===== config.mk =====
export PLATFORM = asap7
export DESIGN_NAME = apb_timer_slave
export DESIGN_NICKNAME = d
export VERILOG_FILES = /design/src/rtl/apb_timer_slave.sv
export SDC_FILE = /design/constraint.sdc
export NUM_CORES = 1
export LEC_CHECK = 0
export ABC_AREA = 1
export BUFFER_PORTS_ARGS = -buffer_cell BUFx2_ASAP7_75t_R
export CAP_MARGIN = 10
export CORE_MARGIN = 2
export CORE_UTILIZATION = 25
export CORNER = TC
export CTS_BUF_LIST = BUFx8_ASAP7_75t_R
export CTS_CLUSTER_DIAMETER = 20
export CTS_CLUSTER_SIZE = 28
export DETAILED_ROUTE_END_ITERATION = 8
export HOLD_SLACK_MARGIN = 6.0
export PLACE_DENSITY = 0.54
export SLEW_MARGIN = 20
export SYNTH_ARGS = -nofsm -noshare
export SYNTH_HDL_FRONTEND = slang
export SYNTH_SLANG_ARGS = --single-unit

===== constraint.sdc =====
# times in ps, capacitances in fF
create_clock -name hclk -period 600 [get_ports hclk]
set_clock_uncertainty 5 [all_clocks]
set_input_delay 90 -clock hclk [delete_from_list [all_inputs] [get_ports hclk]]
set_output_delay 90 -clock hclk [all_outputs]
set_load 2 [all_outputs]

===== src/rtl/apb_timer_slave.sv =====
// APB2 timer peripheral: a register bank around a prescaled down-counter
// that raises a level interrupt on expiry.
`timescale 1ns/1ps
module apb_timer_slave #(
  parameter logic [31:0] BASE_ADDR = 32'h0000_0000,
  parameter int          CNT_W     = 32,
  parameter int          PRESC_W   = 8
) (
  input  logic        hclk,
  input  logic        hresetn,
  input  logic        psel,
  input  logic        penable,
  input  logic        pwrite,
  input  logic [31:0] paddr,
  input  logic [31:0] pwdata,
  output logic [31:0] prdata,
  output logic        irq
);

  localparam logic [5:0] OFF_CTRL    = 6'h00;
  localparam logic [5:0] OFF_LOAD    = 6'h01;
  localparam logic [5:0] OFF_COUNT   = 6'h02;
  localparam logic [5:0] OFF_STATUS  = 6'h03;
  localparam logic [5:0] OFF_PRESC   = 6'h04;
  localparam logic [5:0] OFF_SCRATCH = 6'h05;

  localparam int EN_BIT   = 0;
  localparam int AUTO_BIT = 1;
  localparam int IE_BIT   = 2;

  localparam logic [CNT_W-1:0]   CNT_ONE   = CNT_W'(1'b1);
  localparam logic [CNT_W-1:0]   CNT_ZERO  = CNT_W'(1'b0);
  localparam logic [PRESC_W-1:0] PRESC_ONE  = PRESC_W'(1'b1);
  localparam logic [PRESC_W-1:0] PRESC_ZERO = PRESC_W'(1'b0);

  logic [2:0]         ctrl_q,      ctrl_d;
  logic [CNT_W-1:0]   load_q,      load_d;
  logic [CNT_W-1:0]   count_q,     count_d;
  logic               exp_q,       exp_d;
  logic [PRESC_W-1:0] presc_q,     presc_d;
  logic [31:0]        scratch_q,   scratch_d;
  logic [PRESC_W-1:0] presc_cnt_q, presc_cnt_d;
  logic [31:0]        prdata_q,    prdata_d;

  logic             hit_s;
  logic [5:0]       reg_idx_s;
  logic             wr_s;
  logic             rd_setup_s;
  logic             wr_ctrl_s;
  logic             wr_load_s;
  logic             wr_status_s;
  logic             wr_presc_s;
  logic             wr_scratch_s;
  logic             tick_s;
  logic             expire_s;
  logic [CNT_W-1:0] reload_s;
  logic [31:0]      rd_data_s;
  logic             unused_s;

  assign hit_s      = (paddr[31:8] == BASE_ADDR[31:8]);
  assign reg_idx_s  = paddr[7:2];
  assign wr_s       = psel & penable & pwrite & hit_s;
  assign rd_setup_s = psel & ~penable & ~pwrite;
  assign unused_s   = ^paddr[1:0];

  // Tick and expiry depend only on flops, so irq cannot glitch from the bus
  assign tick_s   = ctrl_q[EN_BIT] & (presc_cnt_q == presc_q);
  assign expire_s = tick_s & (count_q <= CNT_ONE);

  // Write strobe decode for the access-phase commit edge
  always_comb begin
    wr_ctrl_s    = 1'b0;
    wr_load_s    = 1'b0;
    wr_status_s  = 1'b0;
    wr_presc_s   = 1'b0;
    wr_scratch_s = 1'b0;
    if (wr_s) begin
      case (reg_idx_s)
        OFF_CTRL:    wr_ctrl_s    = 1'b1;
        OFF_LOAD:    wr_load_s    = 1'b1;
        OFF_STATUS:  wr_status_s  = 1'b1;
        OFF_PRESC:   wr_presc_s   = 1'b1;
        OFF_SCRATCH: wr_scratch_s = 1'b1;
        default:     wr_ctrl_s    = 1'b0;
      endcase
    end else begin
      wr_ctrl_s = 1'b0;
    end
  end

  // Read mux; unmapped offsets and foreign bases return zero
  always_comb begin
    rd_data_s = 32'h0000_0000;
    if (hit_s) begin
      case (reg_idx_s)
        OFF_CTRL:    rd_data_s[2:0]         = ctrl_q;
        OFF_LOAD:    rd_data_s[CNT_W-1:0]   = load_q;
        OFF_COUNT:   rd_data_s[CNT_W-1:0]   = count_q;
        OFF_STATUS:  rd_data_s[0]           = exp_q;
        OFF_PRESC:   rd_data_s[PRESC_W-1:0] = presc_q;
        OFF_SCRATCH: rd_data_s              = scratch_q;
        default:     rd_data_s              = 32'h0000_0000;
      endcase
    end else begin
      rd_data_s = 32'h0000_0000;
    end
  end

  // Next-state for the register bank, prescaler and down-counter
  always_comb begin
    ctrl_d      = ctrl_q;
    load_d      = load_q;
    count_d     = count_q;
    exp_d       = exp_q;
    presc_d     = presc_q;
    scratch_d   = scratch_q;
    presc_cnt_d = presc_cnt_q;
    prdata_d    = prdata_q;
    reload_s    = wr_load_s ? pwdata[CNT_W-1:0] : load_q;

    // A CTRL write overrides the one-shot auto-disable in the same cycle
    if (wr_ctrl_s) begin
      ctrl_d = pwdata[2:0];
    end else if (expire_s && !ctrl_q[AUTO_BIT]) begin
      ctrl_d[EN_BIT] = 1'b0;
    end else begin
      ctrl_d = ctrl_q;
    end

    if (wr_load_s) begin
      load_d = pwdata[CNT_W-1:0];
    end else begin
      load_d = load_q;
    end

    if (wr_load_s && !ctrl_q[EN_BIT]) begin
      count_d = pwdata[CNT_W-1:0];
    end else if (tick_s) begin
      if (count_q > CNT_ONE) begin
        count_d = count_q - CNT_ONE;
      end else if (ctrl_q[AUTO_BIT]) begin
        count_d = reload_s;
      end else begin
        count_d = CNT_ZERO;
      end
    end else begin
      count_d = count_q;
    end

    // Expiry set beats a simultaneous W1C
    if (expire_s) begin
      exp_d = 1'b1;
    end else if (wr_status_s && pwdata[0]) begin
      exp_d = 1'b0;
    end else begin
      exp_d = exp_q;
    end

    if (wr_presc_s) begin
      presc_d = pwdata[PRESC_W-1:0];
    end else begin
      presc_d = presc_q;
    end

    if (wr_scratch_s) begin
      scratch_d = pwdata;
    end else begin
      scratch_d = scratch_q;
    end

    if (wr_ctrl_s && pwdata[EN_BIT] && !ctrl_q[EN_BIT]) begin
      presc_cnt_d = PRESC_ZERO;
    end else if (tick_s) begin
      presc_cnt_d = PRESC_ZERO;
    end else if (ctrl_q[EN_BIT]) begin
      presc_cnt_d = presc_cnt_q + PRESC_ONE;
    end else begin
      presc_cnt_d = presc_cnt_q;
    end

    // prdata captures the pre-edge register value at the read setup edge
    if (rd_setup_s) begin
      prdata_d = rd_data_s;
    end else begin
      prdata_d = prdata_q;
    end
  end

  // State registers with asynchronous active-high reset
  always_ff @(posedge hclk or posedge hresetn) begin
    if (hresetn) begin
      ctrl_q      <= 3'b000;
      load_q      <= CNT_ZERO;
      count_q     <= CNT_ZERO;
      exp_q       <= 1'b0;
      presc_q     <= PRESC_ZERO;
      scratch_q   <= 32'h0000_0000;
      presc_cnt_q <= PRESC_ZERO;
      prdata_q    <= 32'h0000_0000;
    end else begin
      ctrl_q      <= ctrl_d;
      load_q      <= load_d;
      count_q     <= count_d;
      exp_q       <= exp_d;
      presc_q     <= presc_d;
      scratch_q   <= scratch_d;
      presc_cnt_q <= presc_cnt_d;
      prdata_q    <= prdata_d;
    end
  end

  assign prdata = prdata_q;
  assign irq    = exp_q & ctrl_q[IE_BIT];

endmodule


Word-level counts from Yosys, hierarchy flattened

Cells that the tools add are included.

Register bits after elaboration: 148
Latch bits: 0
Bits in writable memories: 0
Memory bits (read-only): 0
Input port bits: 69
Output and inout bits: 33
Word-level logic and storage cells: 69
Memories: 0

$add $sub $neg: 2
Multipliers: 0
Div/mod/pow operators: 0
$lt $le $gt $ge: 2
Equality and inequality tests: 6
Shift operators: 0
Muxes and demuxes: 27
Bitwise operators: 10
Reductions and logical operators: 13

Operator list:

| kind                  | count |
|---|---|
| $mux 32               | 6 |
| $pmux 24 s3           | 1 |
| $gt 32x1->1 const B   | 1 |
| $le 32x1->1 const B   | 1 |
| $sub 32x1->32 const B | 1 |
| $logic_not 24->1      | 1 |
| $mux 8                | 3 |
| $pmux 5 s4            | 1 |
| $mux 1                | 14 |
| $eq 6x2->1 const B    | 2 |
| $eq 6x3->1 const B    | 2 |
| $pmux 2 s5            | 1 |
| $add 8x1->8 const B   | 1 |
| $and 1x1->1           | 8 |
| $eq 8x8->1            | 1 |
| $eq 6x1->1 const B    | 1 |
| $logic_not 6->1       | 1 |
| $pmux 1 s6            | 1 |
| $reduce_bool 2->1     | 3 |
| $logic_and 1x1->1     | 5 |
| $reduce_bool 3->1     | 1 |
| $logic_not 1->1       | 2 |
| $not 1->1             | 2 |

Depth between registers and ports, before layout

Gate-level depths: netlist of the first run.

Depth in word-level cells: 9
Depth in mapped cells: 12

Worst setup path after synthesis of the first run

OpenSTA, ideal clock, no wires.

Path kind: in2reg
Start: input paddr[30]
End: register count_q[21]
Data arrival time: 308.2 ps
Required time: 566.7 ps
Setup slack: 258.5 ps
Stages on the path: 11
Cells stage by stage: NOR2x1 NAND2x1 NOR2x1 NAND2x2 NOR2x2 NAND2x2 NOR2x1 AOI21x1 BUFx6f AOI21x1 OAI21x1

Word-level cells in the longest chain between the ends: 8

Ends and longest elaborated chain:

| item                 | RTL line | RTL |
|---|---|---|
| start, declared      | 14       | `input logic [31:0] paddr,` |
| $logic_not 24->1 (*) | 60       | `assign hit_s = (paddr[31:8] == BASE_ADDR[31:8]);` |
| $and 1x1->1 (*)      | 62       | `assign wr_s = psel & penable & pwrite & hit_s;` |
| $mux 1 (*)           | 77       | `if (wr_s) begin` |
| $mux 32              | -        |  |
| $mux 32              | 141      | `end else if (ctrl_q[AUTO_BIT]) begin` |
| $mux 32              | 139      | `if (count_q > CNT_ONE) begin` |
| $mux 32              | 138      | `end else if (tick_s) begin` |
| $mux 32              | 136      | `if (wr_load_s && !ctrl_q[EN_BIT]) begin` |
| end signal, assigned | 203      | `count_q <= count_d;` |
| end, declared        | 38       | `logic [CNT_W-1:0] count_q, count_d;` |

Every way passes the cells marked *; elsewhere a longest branch is shown, timed or not. The select of a mux whose other input is x is not followed.
A chain may end at the register's enable or synchronous reset.

Worst setup path after layout of the first run

Start: register count_q[1]
End: register count_q[20]

Word-level cells in the longest chain between the ends: 4

Ends and longest elaborated chain:

| item                                                | RTL line |
|---|---|
| $sub 32x1->32 / $gt 32x1->1 (equally long branches) | 140, 139 |
| $mux 32 (*)                                         | 139 |
| $mux 32 (*)                                         | 138 |
| $mux 32 (*)                                         | 136 |

Marked as above.

==> flow_summary.json, run 1 <==
{
  "async_flop_share_pct": 100.0,
  "drtPass1Iterations": 4,
  "cts_made_buffers": 17,
  "synth_top_area_share_pct": 39.18,
  "cts_setup_buffers": 0,
  "relSlewSlack_pct": 33.56,
  "critPathCaptureType": "flip-flop",
  "area_growth_syn_to_layout_pct": 13.60,
  "power.switching_mw": 0.1390,
  "final_common_cell": "INVx1",
  "report.final.setup_viol": 0,
  "cts_root_buffer": "BUFx8",
  "num_rows": 88,
  "design_area_sq_um": 162.7,
  "h-tree-depth": 4,
  "holdWs_ps": 35.69,
  "ctsHoldBuffers": 0,
  "m2_usage_pct": 12.09,
  "crit_type": "reg -> reg",
  "wirelength_um": 3393,
  "hold_viol_final": 0,
  "cts_resized": 0,
  "gr-max-usage-layer": "M2",
  "period_needed_ps": 428.2,
  "synth_area_leaders": "DFFASRHQNx1 (39%), NOR2x1 (8.3%), AOI21x1 (6.8%)",
  "slew_violations": 0,
  "clkSinkCount": 148,
  "grt_start_max_net_pins": 98,
  "worst_slew_pin_slew_ps": 212.6,
  "crit_fanout": 31,
  "path_cells": "NAND2x2, NOR2x2, NAND2x1, AOI21x1, NAND2x2, INVx2, NAND2x2, INVx2, AOI21x1, OAI21x1",
  "chipWidth_um": 27.93,
  "power-per-cell-area_nw_per_um2": 2748,
  "use_m3_pct": 10.24,
  "regArea_sq_um": 56.10,
  "n_fill_cell": 2591,
  "vias": 9639,
  "cts_tree": "done",
  "leakage_nw": 129.7,
  "grt_overflow_total": 0,
  "synth_cells": 1031,
  "p_comb_share_pct": 8.1,
  "synth-seq-cells": 148,
  "first_global_vias": 9039,
  "fin_nets": 1326,
  "p_int_mw": 0.3079,
  "switching_share_pct": 31.10,
  "crit_buf_inv": 2,
  "cap_violations": 0,
  "power_frac_seq_pct": 41.6,
  "dp_slack_ps": 144.8,
  "required_ps": 634,
  "crit_path_max_incr_delay_ps": 85,
  "cp-start-kind": "flip-flop",
  "period_share_pct": 71.37,
  "yosysWarnings": 1,
  "first_iter_violations": 198,
  "synth_flop_cell": "DFFASRHQNx1",
  "multi_input_area_sq_um": 74.68,
  "die_area_sq_um": 780.3,
  "track_usage_pct": 5.301,
  "m4_usage_pct": 1.528,
  "placed_cell_area_sq_um": 158.6,
  "path_common_cell": "NAND2x2",
  "antenna_cells": 0,
  "tns_ps": 0,
  "drtAntennaViolNets": 0,
  "clock_latency_ps": 71,
  "ys_seq_area_share_pct": 39.18,
  "clk_pin_slew_ps": 17,
  "gp_congestion": 0.5480,
  "synth_cell_types": 35,
  "post-route-drc-count": 0,
  "syn_area_sq_um": 143.2,
  "viasPerCell": 6.675,
  "p_clk_share_pct": 50.3,
  "initial_utilization_pct": 25.25,
  "crit_family": "simple AND/OR/NAND/NOR gates",
  "outcome": "finished clean",
  "grt_first_pass_wirelength_um": 5238,
  "fmaxAchievable_mhz": 2335,
  "wl_per_cell_um": 2.350,
  "vdd_drop_max_mv": 1.309,
  "layout-drive-gt1-share_pct": 21.06,
  "rsz0062_at_grt": "no",
  "port_buffers": 99,
  "hold_class": "in -> async",
  "clockBufferDepth": 2,
  "setup_slack_ps": 171.8,
  "synth.largest_area_cell": "DFFASRHQNx1",
  "dp_hpwl_um": 2422,
  "cpMaxStageDelayCell": "INVx2",
  "io_pins": 102,
  "syn_avg_cell_area_sq_um": 0.1389,
  "chipHeight_um": 27.93,
  "crit_arrival_ps": 462,
  "final_cell_mix": "INVx1 (162), DFFASRHQNx1 (148), TIEHIx1 (148), NOR2x1 (136), BUFx2 (99)",
  "core_area_sq_um": 567.1
}
[synth_stat cells (13+ instances only)]
master       number
AND2x2           13
AO21x1           38
AOI21x1          84
AOI22x1          17
BUFx2            23
BUFx3            17
DFFASRHQNx1     148
INVx1           164
NAND2x1          75
NAND2x2          38
NAND3x1          34
NOR2x1          136
OA21x2           26
OAI21x1          83
OAI22x1          38
[cells by family after synthesis]
group | share of synthesized area [%]
simple gates | 24.53
compound gates | 25.94
buf+inv | 8.644
flops | 39.18
xor+xnor | 1.680
other cells | 0.03054
[flip-flops by register name, indices dropped and copies added, names as in the netlist]
register and count:
presc_q 8, count_q 32, scratch_q 32, prdata 32, ctrl_q 3, presc_cnt_q 8, exp_q 1, load_q 32
[power groups by stage]
stage	registers, mW	clock network [mW]	logic [mW]
final	0.186	0.225	0.0362
after global routing	0.186	0.239	0.0389
after CTS	0.186	0.230	0.0364
after detailed placement	0.191	0	0.0364
after global placement	0.191	0	0.0362
after floorplan	0.192	0	0.0213
[final timing paths]
path                       startpoint            end  slack (ps)  cells past startpoint
setup / recovery           count_q[1]    count_q[20]         172                     10
hold / removal                hresetn     prdata[30]          36                      2
min in group hclk          pwdata[17]  scratch_q[17]          39                      2
setup reg to reg           count_q[1]    count_q[20]         172                     10
hold reg to reg            prdata[13]     prdata[13]          52                      1
max in group asynchronous     hresetn     load_q[12]         426                      3
[stage by stage]
stage	util (%)	cells	total power, mW
finish	28.69	1444	0.4471
detailed placement	27.97	1414	0.2273
global placement	27.97	1414	0.2272
floorplan	-	1178	0.2131
CTS	28.69	1444	0.4525
global route	28.69	1444	0.4636
[cell type report]
type                    count  area share, %
multi-input cells         661          45.90
flip-flops and latches    148          34.49
repair buffers            113          5.368
inverters                 168          4.598
tie cells                 148          3.979
well taps                 176          3.155
clock buffers              19          2.043
clock inverters            11         0.4660
[layer usage]
layer	part of all wire, %	routed length, um
M2	41	1392
M3	48	1612
M4	6.6	225
M5	4.8	164
M6	0	0
M7	0	0
Power figures use the tool's default switching activity.
==> inputs of run 2 (changes only) <==
==> constraint.sdc (replaced) <==
# times in ps, capacitances in fF
create_clock -name hclk -period 431 [get_ports hclk]
set_clock_uncertainty 5 [all_clocks]
set_input_delay 64.65 -clock hclk [delete_from_list [all_inputs] [get_ports hclk]]
set_output_delay 64.65 -clock hclk [all_outputs]
set_load 2 [all_outputs]
==> run 2 against run 1 <==
Sequential power up 39%; setup slack worse by 120 ps; largest power group unchanged; global-route usage about the same; sequential share of layout area down 0.36 points; first-iteration DRC count down 28%; final cell count up 1.0%; flip-flop and latch count unchanged; worst hold slack worse by 18 ps; clock power up 39%; largest cell class unchanged; register-to-register slack worse by 120 ps; highest routed layer unchanged; fmax up 14%; power up 39%.
==> flow_summary.json, run 2 (same netlist as run 1, synthesis figures left out) <==
{
  "leakage_nw": 134.3,
  "chipHeight_um": 27.93,
  "post-route-drc-count": 0,
  "first_iter_violations": 142,
  "p_int_mw": 0.4185,
  "ctsHoldBuffers": 0,
  "wl_per_cell_um": 2.340,
  "fmaxAchievable_mhz": 2666,
  "first_global_vias": 9068,
  "chipWidth_um": 27.93,
  "slew_violations": 0,
  "cts_root_buffer": "BUFx8",
  "required_ps": 473,
  "port_buffers": 99,
  "rsz0062_at_grt": "no",
  "cap_violations": 0,
  "clk_pin_slew_ps": 19,
  "hold_viol_final": 0,
  "worst_slew_pin_slew_ps": 191.0,
  "h-tree-depth": 4,
  "tns_ps": 0,
  "power_frac_seq_pct": 41.5,
  "cts_made_buffers": 17,
  "grt_overflow_total": 0,
  "track_usage_pct": 5.313,
  "rr_worst_depth": 10,
  "drt-m2-wl_um": 1391,
  "drtPass1Iterations": 4,
  "switching_share_pct": 32.77,
  "viasPerCell": 6.698,
  "p_clk_share_pct": 50.3,
  "dp_slack_ps": 39.66,
  "crit_arrival_ps": 417,
  "m4_usage_pct": 1.518,
  "power-per-cell-area_nw_per_um2": 3787,
  "drtAntennaViolNets": 0,
  "vdd_drop_max_mv": 1.701,
  "num_rows": 88,
  "final_cell_mix": "INVx1 (163), DFFASRHQNx1 (148), TIEHIx1 (148), NOR2x1 (136), BUFx2 (99)",
  "area_growth_syn_to_layout_pct": 14.81,
  "gr-max-usage-layer": "M2",
  "layout-drive-gt1-share_pct": 21.90,
  "critPathCaptureType": "flip-flop",
  "clock_latency_ps": 66,
  "hold_depth": 2,
  "outcome": "finished clean",
  "fin_nets": 1339,
  "p_comb_share_pct": 8.2,
  "clkSinkCount": 148,
  "hold_class": "in -> reg",
  "report.final.setup_viol": 0,
  "crit_fanout": 20,
  "m3_length_um": 1636,
  "power.switching_mw": 0.2041,
  "initial_utilization_pct": 25.25,
  "die_area_sq_um": 780.3,
  "period_share_pct": 87.02,
  "cts_resized": 0,
  "m2_usage_pct": 12.08,
  "relSlewSlack_pct": 40.31,
  "cts_setup_buffers": 0,
  "antenna_cells": 0,
  "use_m3_pct": 10.35,
  "final_common_cell": "INVx1",
  "cp-start-kind": "flip-flop",
  "vias": 9772,
  "io_pins": 102,
  "crit_type": "reg -> reg",
  "wirelength_um": 3414,
  "period_needed_ps": 375.0,
  "clockBufferDepth": 2,
  "setup_slack_ps": 55.96,
  "final_util_pct": 28.99,
  "dp_hpwl_um": 2518,
  "cts_tree": "done",
  "grt_first_pass_wirelength_um": 5237,
  "core_area_sq_um": 567.1,
  "wl_m4_um": 225,
  "gp_congestion": 0.5491,
  "grt_start_max_net_pins": 66
}
[run 2: path summary, 6_finish.rpt]
check	start	end	slack [ps]
worst min-delay path	pwdata[17]	scratch_q[17]	17
worst max register to register	count_q[1]	ctrl_q[0]	56
max in group asynchronous	hresetn	load_q[10]	270
min in group asynchronous	hresetn	prdata[0]	26
worst min register to register	prdata[0]	prdata[0]	52
worst max-delay path	count_q[1]	ctrl_q[0]	56
[run 2: per-stage QoR]
step                total power [mW]  std cells  hold WS (ps)  cell area, sq um
floorplan                     0.2959       1178         49.74             149.6
CTS                           0.6290       1459         11.10             164.4
global route                  0.6455       1459         13.31             164.4
detailed placement            0.3170       1427         52.82             160.3
global placement              0.3168       1427         51.97             160.3
finish                        0.6227       1459         17.47             164.4
[run 2: area by class of cell]
class | instances | area, sq um
well taps | 176 | 5.132
tie cells | 148 | 6.474
repair buffers | 126 | 10.45
clock buffers | 17 | 2.974
fillers | 2626 | 402.7
clock inverters | 15 | 1.123
multi-input cells | 661 | 74.68
inverters | 168 | 7.480
flip-flops and latches | 148 | 56.10
[run 2: metal layers]
layer	up-vias	part of all wire (%)
M6	0	0
M7	-	0
M4	92	6.6
M1	3670	-
M3	367	48
M5	0	4.7
M2	5643	41
[run 2: worst max-delay path, stage by stage, from the launching register on]
cell and delay, ps:
DFFASRHQNx1 86, NAND2x2 34, NOR2x2 29, NAND2x1 27, AOI21x1 20, NAND2x2 15, INVx2 12, BUFx3 47
NAND2x1 42, NOR2x1 18, OAI21x1 14
[run 2: power by group through the flow]
stage | Combinational, mW | Sequential, mW | Clock, mW
6_report | 0.0510 | 0.259 | 0.313
3_5_place_dp | 0.0513 | 0.266 | 0
3_3_place_gp | 0.0510 | 0.266 | 0
4_1_cts | 0.0514 | 0.259 | 0.319
2_1_floorplan | 0.0296 | 0.266 | 0
5_1_grt | 0.0549 | 0.258 | 0.332
==> inputs of run 3 (changes only) <==
--- a/config.mk
+++ b/config.mk
@@ -9,14 +9,14 @@
 export BUFFER_PORTS_ARGS = -buffer_cell BUFx2_ASAP7_75t_R
 export CAP_MARGIN = 10
 export CORE_MARGIN = 2
-export CORE_UTILIZATION = 25
+export CORE_UTILIZATION = 50
 export CORNER = TC
 export CTS_BUF_LIST = BUFx8_ASAP7_75t_R
 export CTS_CLUSTER_DIAMETER = 20
 export CTS_CLUSTER_SIZE = 28
 export DETAILED_ROUTE_END_ITERATION = 8
 export HOLD_SLACK_MARGIN = 6.0
-export PLACE_DENSITY = 0.54
+export PLACE_DENSITY = 0.83
 export SLEW_MARGIN = 20
 export SYNTH_ARGS = -nofsm -noshare
 export SYNTH_HDL_FRONTEND = slang
==> constraint.sdc (replaced) <==
# times in ps, capacitances in fF
create_clock -name hclk -period 431 [get_ports hclk]
set_clock_uncertainty 5 [all_clocks]
set_input_delay 64.65 -clock hclk [delete_from_list [all_inputs] [get_ports hclk]]
set_output_delay 64.65 -clock hclk [all_outputs]
set_load 10 [all_outputs]
==> run 3 against run 2 <==
The run now ends with slew limit unresolved; setup slack improved by 1.3 ps; non-clock buffer count unchanged; utilization increased by 29 points; combinational power about the same.
==> flow_summary.json, run 3 (same netlist as run 1, synthesis figures left out) <==
{
  "chipHeight_um": 20.92,
  "viasPerCell": 6.932,
  "dp_slack_ps": 57.51,
  "cp-start-kind": "flip-flop",
  "p_int_mw": 0.4261,
  "p_comb_share_pct": 8.1,
  "required_ps": 470,
  "report.final.setup_viol": 0,
  "cap_violations": 0,
  "wirelength_um": 2967,
  "vdd_drop_max_mv": 1.791,
  "track_usage_pct": 8.438,
  "hold_class": "in -> reg",
  "power_frac_seq_pct": 41.4,
  "clockBufferDepth": 2,
  "rsz0062_at_grt": "no",
  "p_clk_share_pct": 50.5,
  "initial_utilization_pct": 50.78,
  "core_area_sq_um": 282.0,
  "crit_type": "reg -> reg",
  "crit_path_max_incr_delay_ps": 85,
  "cpMaxStageDelayCell": "DFFASRHQNx1",
  "grt_overflow_total": 0,
  "drtAntennaViolNets": 0,
  "relSlewSlack_pct": -42.35,
  "gp_congestion": 0.5572,
  "post-route-drc-count": 0,
  "cts_setup_buffers": 0,
  "power.switching_mw": 0.1996,
  "final_common_cell": "INVx1",
  "path_cells": "NAND2x2, NOR2x2, NAND2x1, AOI21x1, NAND2x2, INVx2, BUFx3, NAND2x1, NOR2x1, OAI21x1",
  "worst_slew_pin_slew_ps": 455.5,
  "port_buffers": 99,
  "crit_fanout": 20,
  "area_growth_syn_to_layout_pct": 13.71,
  "final_cell_mix": "INVx1 (163), DFFASRHQNx1 (148), TIEHIx1 (148), NOR2x1 (136), BUFx2 (100)",
  "drtPass1Iterations": 4,
  "period_needed_ps": 373.7,
  "layout-drive-gt1-share_pct": 21.90,
  "first_iter_violations": 226,
  "violations": "slew limit",
  "dp_hpwl_um": 2171,
  "cts_resized": 0,
  "period_share_pct": 86.71,
  "first_global_vias": 9208,
  "num_rows": 62,
  "antenna_cells": 0,
  "switching_share_pct": 31.90,
  "power-per-cell-area_nw_per_um2": 3843,
  "cts_root_buffer": "BUFx8",
  "tns_ps": 0,
  "slew_violations": 89,
  "hold_viol_final": 0,
  "h-tree-depth": 4,
  "wl_per_cell_um": 2.109,
  "chipWidth_um": 20.92,
  "io_pins": 102,
  "leakage_nw": 133.9,
  "die_area_sq_um": 437.8,
  "crit_arrival_ps": 413,
  "grt_first_pass_wirelength_um": 4777,
  "cts_made_buffers": 17,
  "fmaxAchievable_mhz": 2676,
  "cts_tree": "done",
  "critPathCaptureType": "flip-flop",
  "setup_slack_ps": 57.27,
  "clkSinkCount": 148,
  "vias": 9754,
  "clk_pin_slew_ps": 19,
  "grt_start_max_net_pins": 128,
  "clock_latency_ps": 66,
  "fin_nets": 1339,
  "outcome": "finished with violations"
}
run 3: cell count changes in the layout (fill, tap and decap cells not counted):
cell,previous run,this run
BUFx6f,13,10
BUFx3,13,15
INVx4,6,4
INVx5,2,4
BUFx2,99,100
BUFx8,17,18
INVx3,3,2
run 3: worst max-delay path: cells and delay by family (launching register included):
kind                   cells  cell delay [ps]
AND/OR/NAND/NOR            6              165
flip-flops                 1               85
buffers and inverters      2               59
AO/OA/AOI/OAI              2               34
run 3: layout make-up:
| cell class | count | area (sq um) |
|---|---|---|
| fillers | 1451 | 119.2 |
| multi-input cells | 661 | 74.68 |
| flip-flops and latches | 148 | 56.10 |
| repair buffers | 126 | 10.26 |
| inverters | 168 | 7.480 |
| tie cells | 148 | 6.474 |
| well taps | 124 | 3.616 |
| clock buffers | 18 | 3.149 |
| clock inverters | 14 | 1.079 |
run 3: through the flow:
stage / hold slack, ps / utilization, % / power, mW / cells / instance area, sq um
after floorplan: 49.74 / - / 0.2966 / 1178 / 149.6
after global placement: 51.34 / 56.21 / 0.3156 / 1374 / 158.5
after detailed placement: 52.27 / 56.21 / 0.3159 / 1374 / 158.5
after CTS: 16.99 / 57.74 / 0.6279 / 1407 / 162.8
after global routing: 13.35 / 57.74 / 0.6423 / 1407 / 162.8
final: 17.50 / 57.74 / 0.6259 / 1407 / 162.8
run 3: per-layer routing:
metal,vias to the layer above,global-route usage [%],routed length (um)
M7,-,0,0
M6,0,0,0
M5,0,2.697,122
M4,94,2.420,314
M3,576,17.30,1495
M2,5415,18.77,1036
M1,3669,-,-
run 3: what timing repair did:
item,CTS,global route
hold endpoints to repair,21,0
endpoints found under the setup margin,0,0
hold buffers,1,0
run 3: power groups by stage:
stage | Clock (mW) | Sequential, mW | Combinational (mW)
2_1_floorplan | 0 | 0.266 | 0.0304
3_3_place_gp | 0 | 0.266 | 0.0499
3_5_place_dp | 0 | 0.266 | 0.0501
4_1_cts | 0.319 | 0.259 | 0.0504
5_1_grt | 0.330 | 0.258 | 0.0541
6_report | 0.316 | 0.259 | 0.0507
run 3: final timing paths:
path | startpoint | endpoint | slack [ps] | cells after the start
min reg2reg | prdata[0] | prdata[0] | 52 | 1
max in group asynchronous | hresetn | prdata[16] | 208 | 4
max | count_q[1] | ctrl_q[0] | 57 | 10
min in group asynchronous | hresetn | scratch_q[27] | 18 | 3
min | pwdata[10] | scratch_q[10] | 17 | 2
max reg2reg | count_q[1] | ctrl_q[0] | 57 | 10
